--- config.mk ---
export PLATFORM = ihp-sg13g2
export DESIGN_NAME = retire_stage
export DESIGN_NICKNAME = d
export VERILOG_FILES = /design/src/rtl/sys_defs.sv /design/src/rtl/retire_stage.sv
export SDC_FILE = /design/constraint.sdc
export NUM_CORES = 1
export LEC_CHECK = 0
export ABC_AREA = 1
export BUFFER_PORTS_ARGS = -buffer_cell sg13g2_buf_2
export CELL_PAD_IN_SITES_DETAIL_PLACEMENT = 1
export CELL_PAD_IN_SITES_GLOBAL_PLACEMENT = 1
export CORE_MARGIN = 17
export CORE_UTILIZATION = 40
export CTS_CLUSTER_DIAMETER = 100
export CTS_CLUSTER_SIZE = 6
export DETAILED_ROUTE_END_ITERATION = 16
export PLACE_DENSITY = 0.94
export SYNTH_ARGS = -nofsm -noshare
export SYNTH_HDL_FRONTEND = slang
export SYNTH_SLANG_ARGS = --single-unit
--- constraint.sdc ---
create_clock -name clock -period 5.9 [get_ports clock]
set_input_delay 1.77 -clock clock [delete_from_list [all_inputs] [get_ports clock]]
set_output_delay 1.77 -clock clock [all_outputs]
set_load 0.05 [all_outputs]
--- src/rtl/sys_defs.sv ---
// Shared types for the retire stage: physical tags, the ROB head packet,
// the retire FSM state and the registered store request.
package sys_defs;

    localparam int unsigned XLEN  = 32;
    localparam int unsigned TAG_W = 6;

    // Physical register tag with a valid qualifier.
    typedef struct packed {
        logic             valid;
        logic [TAG_W-1:0] tag;
    } TAG;

    // ROB head entry presented to the retire stage.
    typedef struct packed {
        logic            retire_en;
        TAG              retire_t;
        TAG              retire_t_old;
        logic            halt;
        logic            wr_mem;
        logic [4:0]      dest_reg_idx;
        logic [XLEN-1:0] NPC;
        logic [XLEN-1:0] result;
        logic [XLEN-1:0] rs2_value;
        logic            take_branch;
    } ROB_IR_PACKET;

    typedef enum logic [1:0] {
        RS_IDLE,
        RS_ST_WAIT,
        RS_HALTED
    } RETIRE_STATE;

    // Store request held stable while waiting for the memory ack.
    typedef struct packed {
        logic            req;
        logic [XLEN-1:0] addr;
        logic [XLEN-1:0] wdata;
    } RETIRE_MEM_PACKET;

endpackage

--- src/rtl/retire_stage.sv ---
// In-order retire stage. Commits the ROB head entry: frees the old physical
// tag, updates the architectural map, redirects fetch on taken branches,
// performs stores through a req/ack handshake and latches halt.
module retire_stage
    import sys_defs::*;
#(
    parameter int unsigned CNT_W = 64,
    parameter int unsigned PC_W  = 32
) (
    input  logic               clock,
    input  logic               reset,
    input  ROB_IR_PACKET       rob_ir_packet,
    output logic               ir_stall,
    output logic               free_en,
    output TAG                 free_tag,
    output logic               amt_wr_en,
    output logic [4:0]         amt_wr_idx,
    output TAG                 amt_wr_tag,
    output logic               redirect_en,
    output logic [PC_W-1:0]    redirect_pc,
    output logic               mem_req,
    output logic [XLEN-1:0]    mem_addr,
    output logic [XLEN-1:0]    mem_wdata,
    input  logic               mem_ack,
    output logic               halted,
    output logic [CNT_W-1:0]   retired_count
);

    RETIRE_STATE      state_q, state_d;
    RETIRE_MEM_PACKET mem_q, mem_d;
    TAG               st_t_old_q, st_t_old_d;
    logic [CNT_W-1:0] count_q, count_d;
    logic             commit;

    // NPC is carried in the packet but not needed to retire.
    logic unused_npc;
    assign unused_npc = ^rob_ir_packet.NPC;

    // State register; reset drops any in-flight store immediately.
    always_ff @(posedge clock or negedge reset) begin
        if (!reset) begin
            state_q    <= RS_IDLE;
            mem_q      <= '0;
            st_t_old_q <= '0;
            count_q    <= '0;
        end else begin
            state_q    <= state_d;
            mem_q      <= mem_d;
            st_t_old_q <= st_t_old_d;
            count_q    <= count_d;
        end
    end

    // Next-state: capture stores, wait for ack, latch halt, count commits.
    always_comb begin
        state_d    = state_q;
        mem_d      = mem_q;
        st_t_old_d = st_t_old_q;
        count_d    = count_q;
        case (state_q)
            RS_IDLE: begin
                if (rob_ir_packet.retire_en) begin
                    if (rob_ir_packet.wr_mem) begin
                        state_d    = RS_ST_WAIT;
                        mem_d.req   = 1'b1;
                        mem_d.addr  = rob_ir_packet.result;
                        mem_d.wdata = rob_ir_packet.rs2_value;
                        st_t_old_d = rob_ir_packet.retire_t_old;
                    end else if (rob_ir_packet.halt) begin
                        state_d = RS_HALTED;
                    end
                end
            end
            RS_ST_WAIT: begin
                if (mem_ack) begin
                    state_d   = RS_IDLE;
                    mem_d.req = 1'b0;
                end
            end
            RS_HALTED: state_d = RS_HALTED;
            default:   state_d = RS_IDLE;
        endcase
        if (commit) begin
            count_d = count_q + 1'b1;
        end
    end

    // Commit decode: all commit outputs are combinational and zero otherwise.
    always_comb begin
        commit      = 1'b0;
        free_en     = 1'b0;
        free_tag    = '0;
        amt_wr_en   = 1'b0;
        amt_wr_idx  = '0;
        amt_wr_tag  = '0;
        redirect_en = 1'b0;
        redirect_pc = '0;
        case (state_q)
            RS_IDLE: begin
                if (rob_ir_packet.retire_en && !rob_ir_packet.wr_mem) begin
                    commit      = 1'b1;
                    free_en     = rob_ir_packet.retire_t_old.valid;
                    free_tag    = rob_ir_packet.retire_t_old;
                    amt_wr_en   = (rob_ir_packet.dest_reg_idx != 5'd0) &&
                                  rob_ir_packet.retire_t.valid;
                    amt_wr_idx  = rob_ir_packet.dest_reg_idx;
                    amt_wr_tag  = rob_ir_packet.retire_t;
                    redirect_en = rob_ir_packet.take_branch;
                    redirect_pc = rob_ir_packet.result[PC_W-1:0];
                end
            end
            RS_ST_WAIT: begin
                // Store commits on ack; it never writes the map.
                if (mem_ack) begin
                    commit   = 1'b1;
                    free_en  = st_t_old_q.valid;
                    free_tag = st_t_old_q;
                end
            end
            default: commit = 1'b0;
        endcase
        ir_stall = (state_q == RS_HALTED) || (rob_ir_packet.retire_en && !commit);
    end

    assign mem_req       = mem_q.req;
    assign mem_addr      = mem_q.addr;
    assign mem_wdata     = mem_q.wdata;
    assign halted        = (state_q == RS_HALTED);
    assign retired_count = count_q;

endmodule

Word level (Yosys, flattened, before mapping)
Index checks and enable logic that the tools add are counted.

storage, ports and cells
  memories = 0
  register bits after elaboration = 138
  word-level logic and storage cells = 54
  bits in latches = 0
  memory bits (writable) = 0
  memory bits (read-only) = 0
  output and inout port bits = 185

operators by class
  multiplexer cells = 28
  reduce and logical (&&, ||, !) cells = 12
  multiply operators = 0
  equality and inequality tests = 6
  divide/modulo/power cells = 0
  add/sub/neg operators = 1
  bitwise operators = 0
  shift-type cells = 0
  order comparisons = 0

operator list
  cell                     number
  $mux W65                 2
  $add A64 B1 Y64 const B  1
  $mux W32                 2
  $mux W7                  4
  $pmux W7 S2              1
  $mux W5                  2
  $mux W1                  9
  $mux W2                  4
  $ne A2 B2 Y1 const B     3
  $pmux W1 S2              3
  $pmux W2 S3              1
  $reduce_and A3 Y1        2
  $reduce_bool A5 Y1       1
  $reduce_and A4 Y1        1
  $logic_and A1 B1 Y1      3
  $ne A3 B3 Y1 const B     1
  $eq A2 B1 Y1 const B     1
  $eq A2 B2 Y1 const B     1
  $logic_not A1 Y1         2
  $logic_not A2 Y1         1
  $reduce_bool A2 Y1       1
  $logic_or A1 B1 Y1       1

Longest topological paths before layout
Gate-level depths: netlist (run 1).

  depth in word-level cells = 7
  depth in mapped cells = 14

Least setup slack after synthesis (run 1)
Ideal clock, no wire load.

  path kind = input to output
  start point = input port rob_ir_packet[102] (netlist bit)
  end point = output port amt_wr_en
  path slack = 1.354 ns
  stages = 5
  data required time = 4.130 ns
  data arrival time = 2.776 ns
  cells stage by stage = inv_1 -> nand3_1 -> buf_4 -> nor2b_1 -> nor2b_1

between the ends
  word-level cells in the longest chain between the ends = 4

RTL lines
  element              RTL line             source
  start, declared      retire_stage.sv:12   input ROB_IR_PACKET rob_ir_packet,
  $logic_not A1 Y1     retire_stage.sv:100  if (rob_ir_packet.retire_en && !rob_ir_packet.wr_mem) begin
  $logic_and A1 B1 Y1  retire_stage.sv:100
  $mux W1              retire_stage.sv:100
  $mux W1              retire_stage.sv:98   case (state_q)
  end, declared        retire_stage.sv:16   output logic amt_wr_en,

No other way between the ends.

==> results.json, run 1 <==
{
  "status": "finished with violations",
  "violations": "fanout limit",
  "rr_startpoint": "state_q[0]",
  "yosys.area_share.simple_pct": 16.8,
  "final_area_sq_um": 15400,
  "cpPeakStageDelay_ns": 0.30,
  "synth_compound_area_share_pct": 5.43,
  "fin_util_pct": 56.9,
  "drt_wl_total_microns": 32400,
  "grt_overflow_total": 0,
  "power_density_nw_per_um2": 254,
  "finalHoldViolations": 0,
  "holdPathStages": 1,
  "cts_hold_buf": 0,
  "routedWlPerCell_microns": 33.2,
  "cts_resized": 0,
  "synth_nets": 740,
  "grt_pass1_vias": 5919,
  "period_minus_slack_ns": 4.68,
  "clkTransAtPathRegs_ns": 0.03,
  "io_pins": 307,
  "tightest_slew_ns": 0.342,
  "drt_pre_antenna_iters": 4,
  "synth-seq-area-share_pct": 60.4,
  "die_height_microns": 201,
  "die_w_microns": 201,
  "path_cells": "buf_2 > inv_1 > nand3_1 > buf_1 > buf_1 > nor2b_1 > buf_2",
  "syn_inst": 618,
  "grt_max_degree": 17,
  "dp_hpwl_microns": 24100,
  "final_antenna_net_count": 0,
  "ff2ff_setup_slack_ns": 3.21,
  "maxSlewHeadroom_pct": 86.4,
  "setup_tns_ns": 0,
  "cts_tree": "done",
  "start_kind": "input pin",
  "grt_usage_pct": 10.5,
  "worstPathArrival_ns": 2.91,
  "dp_cells": 917,
  "finalSetupViolCount": 0,
  "ir_drop_mv": 4.36,
  "nFillCells": 1759,
  "ys_seq_elements": 138,
  "antenna_found_initial": 0,
  "htreeDepth": 5,
  "hold_path_end": "retired_count[63]",
  "rows": 43,
  "critPathCaptureType": "output pin",
  "worstRegToRegCells": 11,
  "timing.final.crit_share_pct": 79.4,
  "r2r_end": "retired_count[34]",
  "cts_buffers": 49,
  "fmax_mhz": 214,
  "root_buffer": "buf_8",
  "postCtsSetupRepairBufs": 0,
  "multi_input_area_sq_um": 3780,
  "clock-skew-final_ns": 0.00654,
  "crit_slowest_cell": "nand3_1",
  "metal2_usage_pct": 29.1,
  "gr-usage-metal3_pct": 14.4,
  "drt_iter0_markers": 297,
  "n_antenna_cell": 0,
  "seq_area_sq_um": 6760,
  "cap_violations": 0,
  "placed_area_sq_um": 13900,
  "cts_sinks": 138,
  "gp_congestion": 0.538,
  "synthXorXnorAreaFrac_pct": 6.36,
  "drive_gt1_share_pct": 34.2,
  "route.detailed.drc": 0,
  "portBuffers": 274,
  "synth_comb_area_leader": "simple AND/OR/NAND/NOR gates",
  "dieArea_sq_um": 40500,
  "clk_path_buf_depth": 3,
  "synth_warnings": 1,
  "synth_area_sq_um": 11200,
  "insertion_delay_ns": 0.37,
  "synth.distinct_cells": 29,
  "muxShareOfSynthArea_pct": 5.19,
  "p_leak_nw": 750,
  "final_common_cell": "buf_2",
  "n_tap_cell": 0,
  "grt_pass1_wl_microns": 47400,
  "stdcell_count": 976,
  "drv_fanout": 1,
  "area_delta_synth_final_pct": 37.7,
  "required_ns": 4.13,
  "start_util_pct": 41.3,
  "vias": 5567,
  "synth.avg_cell_area_sq_um": 18.1,
  "top_usage_layer": "Metal2",
  "holdCritPathClass": "reg2reg",
  "crit_fanout": 8,
  "nNetsFinal": 1090,
  "maxSlewViolCount": 0,
  "core_region_area_sq_um": 27100,
  "rsz0062_at_grt": "no",
  "path_class": "in2out",
  "vias_per_cell": 5.70,
  "worstHoldStart": "retired_count[63]",
  "mostFrequentLayoutCells": "buf_2, dfrbpq_1, inv_1",
  "grtUsagemetal4_pct": 0.0993
}
-- worst max path at each step --
stage | slack (ns) | end | startpoint | cells after the start
6_report | 1.22 | amt_wr_tag[3] | rob_ir_packet[102] | 7
5_1_grt | 1.05 | amt_wr_tag[3] | rob_ir_packet[102] | 7
4_1_cts | 1.17 | amt_wr_tag[3] | rob_ir_packet[102] | 7
3_5_place_dp | 1.18 | amt_wr_tag[3] | rob_ir_packet[102] | 7
3_3_place_gp | 1.24 | free_tag[6] | rob_ir_packet[102] | 7
2_1_floorplan | 1.35 | amt_wr_en | rob_ir_packet[102] | 5
-- through the flow --
stage          worst slack (ns)  hold slack, ns  power, W
2_1_floorplan              1.35           0.268   0.00237
5_1_grt                    1.05           0.304   0.00404
3_3_place_gp               1.24           0.274   0.00271
3_5_place_dp               1.18           0.282   0.00274
6_report                   1.22           0.287   0.00391
4_1_cts                    1.17           0.292   0.00392
-- final cells by class --
class	instances	area share [%]
flip-flops and latches	138	43.9
multi-input cells	371	24.5
repair buffers	321	18.4
clock inverters	10	0.353
inverters	87	3.08
clock buffers	49	9.76
-- worst max-delay path: cells and delay by family --
family	cells	cell delay, ns
and+or+nand+nor	2	0.42
buffers and inverters	5	0.71
-- synthesized netlist by cell type, drive strengths merged --
master,number,share of area (%)
a21oi,14,1.1
mux2,32,5.2
and2,1,0.081
xnor2,34,4.4
nor2b,17,1.4
nand2,87,5.7
nand3b,1,0.11
buf,22,1.5
nor4,4,0.49
nand3,14,1.1
xor2,15,1.9
nor3,14,1.5
and3,4,0.45
a22oi,1,0.097
nor2,60,4.0
a21o,2,0.23
and4,2,0.26
o21ai,49,4.0
nand4,13,1.3
inv,87,4.2
dfrbpq,138,60
nand2b,7,0.57
-- report_power, final --
part           internal [W]  total (W)  switching, W
registers           0.00162    0.00172      0.000105
logic              0.000292    0.00103      0.000737
clock network      0.000808    0.00116      0.000347
total               0.00272    0.00391       0.00119
-- per-layer routing --
layer,wire (microns),vias up
Metal4,553,0
Metal2,19200,2698
Metal1,-,2791
Metal3,12700,78
Metal5,0,-
-- registers in the layout, indices dropped and copies added (netlist names) --
signal,count
retired_count,64
mem_addr,32
mem_wdata,32
st_t_old_q,7
state_q,2
mem_req,1
-- kinds of logic (layout without fill, tap and decap cells) --
group,after synthesis,after routing
buf+inv,109,467
xor+xnor,49,49
simple gates,224,224
flops,138,138
compound gates,66,66
mux,32,32
No activity file was read; power rests on OpenSTA's default activity.
==> run 2, diff against run 1 <==
--- a/config.mk
+++ b/config.mk
@@ -10,11 +10,11 @@
 export CELL_PAD_IN_SITES_DETAIL_PLACEMENT = 1
 export CELL_PAD_IN_SITES_GLOBAL_PLACEMENT = 1
 export CORE_MARGIN = 17
-export CORE_UTILIZATION = 40
+export CORE_UTILIZATION = 34
 export CTS_CLUSTER_DIAMETER = 100
 export CTS_CLUSTER_SIZE = 6
 export DETAILED_ROUTE_END_ITERATION = 16
-export PLACE_DENSITY = 0.94
+export PLACE_DENSITY = 0.86
 export SYNTH_ARGS = -nofsm -noshare
 export SYNTH_HDL_FRONTEND = slang
 export SYNTH_SLANG_ARGS = --single-unit
==> constraint.sdc (replaced) <==
create_clock -name clock -period 3.9 [get_ports clock]
set_input_delay 1.17 -clock clock [delete_from_list [all_inputs] [get_ports clock]]
set_output_delay 1.17 -clock clock [all_outputs]
set_load 0.05 [all_outputs]
==> results.json, run 2 (same netlist as run 1, synthesis figures left out) <==
{
  "cts_hold_buf": 0,
  "route.detailed.drc": 0,
  "finalSetupViolCount": 0,
  "start_util_pct": 34.8,
  "gp_congestion": 0.523,
  "drv_fanout": 1,
  "path_buf_inv": 6,
  "antenna_found_initial": 0,
  "vias_per_cell": 5.50,
  "fin_util_pct": 48.0,
  "worst_slack_ns": 0.408,
  "path_class": "in2out",
  "p_leak_nw": 1060,
  "comb_power_share_pct": 26.2,
  "grt_usage_pct": 8.25,
  "cpPeakStageDelay_ns": 0.30,
  "drt_iter0_markers": 224,
  "dr_wl_metal4_microns": 318,
  "clock-skew-final_ns": 0.00531,
  "power_density_nw_per_um2": 380,
  "start_kind": "input pin",
  "dieArea_sq_um": 46400,
  "drive_gt1_share_pct": 34.2,
  "nNetsFinal": 1091,
  "grt_overflow_total": 0,
  "cts_resized": 0,
  "violations": "fanout limit",
  "path_cells": "buf_2 > inv_1 > nand3_1 > buf_4 > buf_1 > buf_1 > nor2b_1 > buf_2",
  "cts_buffers": 49,
  "ir_drop_mv": 4.73,
  "maxSlewHeadroom_pct": 86.5,
  "critPathCaptureType": "output pin",
  "holdPathStages": 1,
  "grt_pass1_wl_microns": 43100,
  "vias": 5373,
  "routedWlPerCell_microns": 30.2,
  "final_common_cell": "buf_2",
  "timing.final.crit_share_pct": 89.5,
  "die_height_microns": 215,
  "drt_wl_total_microns": 29500,
  "routed.top_layer": "Metal4",
  "p_switching_w": 0.00175,
  "tightest_slew_ns": 0.339,
  "worstPathArrival_ns": 2.32,
  "die_w_microns": 215,
  "setup_tns_ns": 0,
  "insertion_delay_ns": 0.37,
  "maxSlewViolCount": 0,
  "period_minus_slack_ns": 3.49,
  "postCtsSetupRepairBufs": 0,
  "wl_metal3_microns": 12200,
  "clkTransAtPathRegs_ns": 0.02,
  "power.clock.fraction_pct": 29.7,
  "cts_tree": "done",
  "drt_pre_antenna_iters": 4,
  "worstRegToRegCells": 11,
  "dp_hpwl_microns": 23600,
  "power_frac_seq_pct": 44.1,
  "mostFrequentLayoutCells": "buf_2, dfrbpq_1, inv_1",
  "final_antenna_net_count": 0,
  "drt-metal2-wl_microns": 17000,
  "cap_violations": 0,
  "dpl_worst_slack_ns": 0.253,
  "required_ns": 2.73,
  "core_region_area_sq_um": 32100,
  "n_antenna_cell": 0,
  "grt_max_degree": 17,
  "crit_fanout": 8,
  "crit_slowest_cell": "nand3_1",
  "rsz0062_at_grt": "no",
  "p_int_w": 0.00411,
  "htreeDepth": 5,
  "crit_family": "buffers and inverters",
  "portBuffers": 274,
  "hold_slack_ns": 0.282,
  "cts_sinks": 138,
  "sw_frac_of_total_pct": 29.9,
  "total_power_w": 0.00587,
  "n_tap_cell": 0,
  "grt_pass1_vias": 5834,
  "clk_path_buf_depth": 3,
  "io_pins": 307,
  "fmax_mhz": 286,
  "area_delta_synth_final_pct": 37.8,
  "cp.depth": 8,
  "status": "finished with violations",
  "largest_reg_flops": 64,
  "finalHoldViolations": 0,
  "root_buffer": "buf_8",
  "rows": 47,
  "holdCritPathClass": "reg2reg"
}
[run 2: cell type report]
type | instances | area, sq um
flip-flops and latches | 138 | 6760
clock inverters | 10 | 54.4
inverters | 87 | 475
repair buffers | 322 | 2840
fillers | 2214 | 16700
clock buffers | 49 | 1500
multi-input cells | 371 | 3780
[run 2: power by group through the flow]
stage          Combinational [W]  Clock (W)  Sequential, W
2_1_floorplan           0.000431          0        0.00316
3_3_place_gp             0.00152          0        0.00259
3_5_place_dp             0.00154          0        0.00260
4_1_cts                  0.00155    0.00176        0.00259
5_1_grt                  0.00162    0.00184        0.00262
6_report                 0.00153    0.00174        0.00259
[run 2: metal layers]
metal	global-route usage, %	up-vias
Metal5	0	-
Metal4	0	0
Metal3	12.3	46
Metal2	21.7	2536
Metal1	-	2791
[run 2: worst paths after layout]
path	startpoint	end	slack (ns)
min reg2reg	retired_count[63]	retired_count[63]	0.28
max	rob_ir_packet[102]	amt_wr_tag[5]	0.41
max reg2reg	state_q[0]	retired_count[34]	1.26
min in group asynchronous	reset	mem_wdata[22]	1.02
min	retired_count[63]	retired_count[63]	0.28
max in group asynchronous	reset	retired_count[18]	2.06
[run 2: worst reg2reg max path: cells and delay by family (launching register included)]
kind | cells | stage delay [ns]
XOR/XNOR | 1 | 0.12
flip-flops | 1 | 0.19
AND/OR/NAND/NOR | 10 | 2.21
[run 2: metrics by stage]
stage,cells,instance area (sq um)
after global placement,918,13900
final,977,15400
after global routing,977,15400
after CTS,977,15400
after detailed placement,918,13900
after floorplan,618,11200
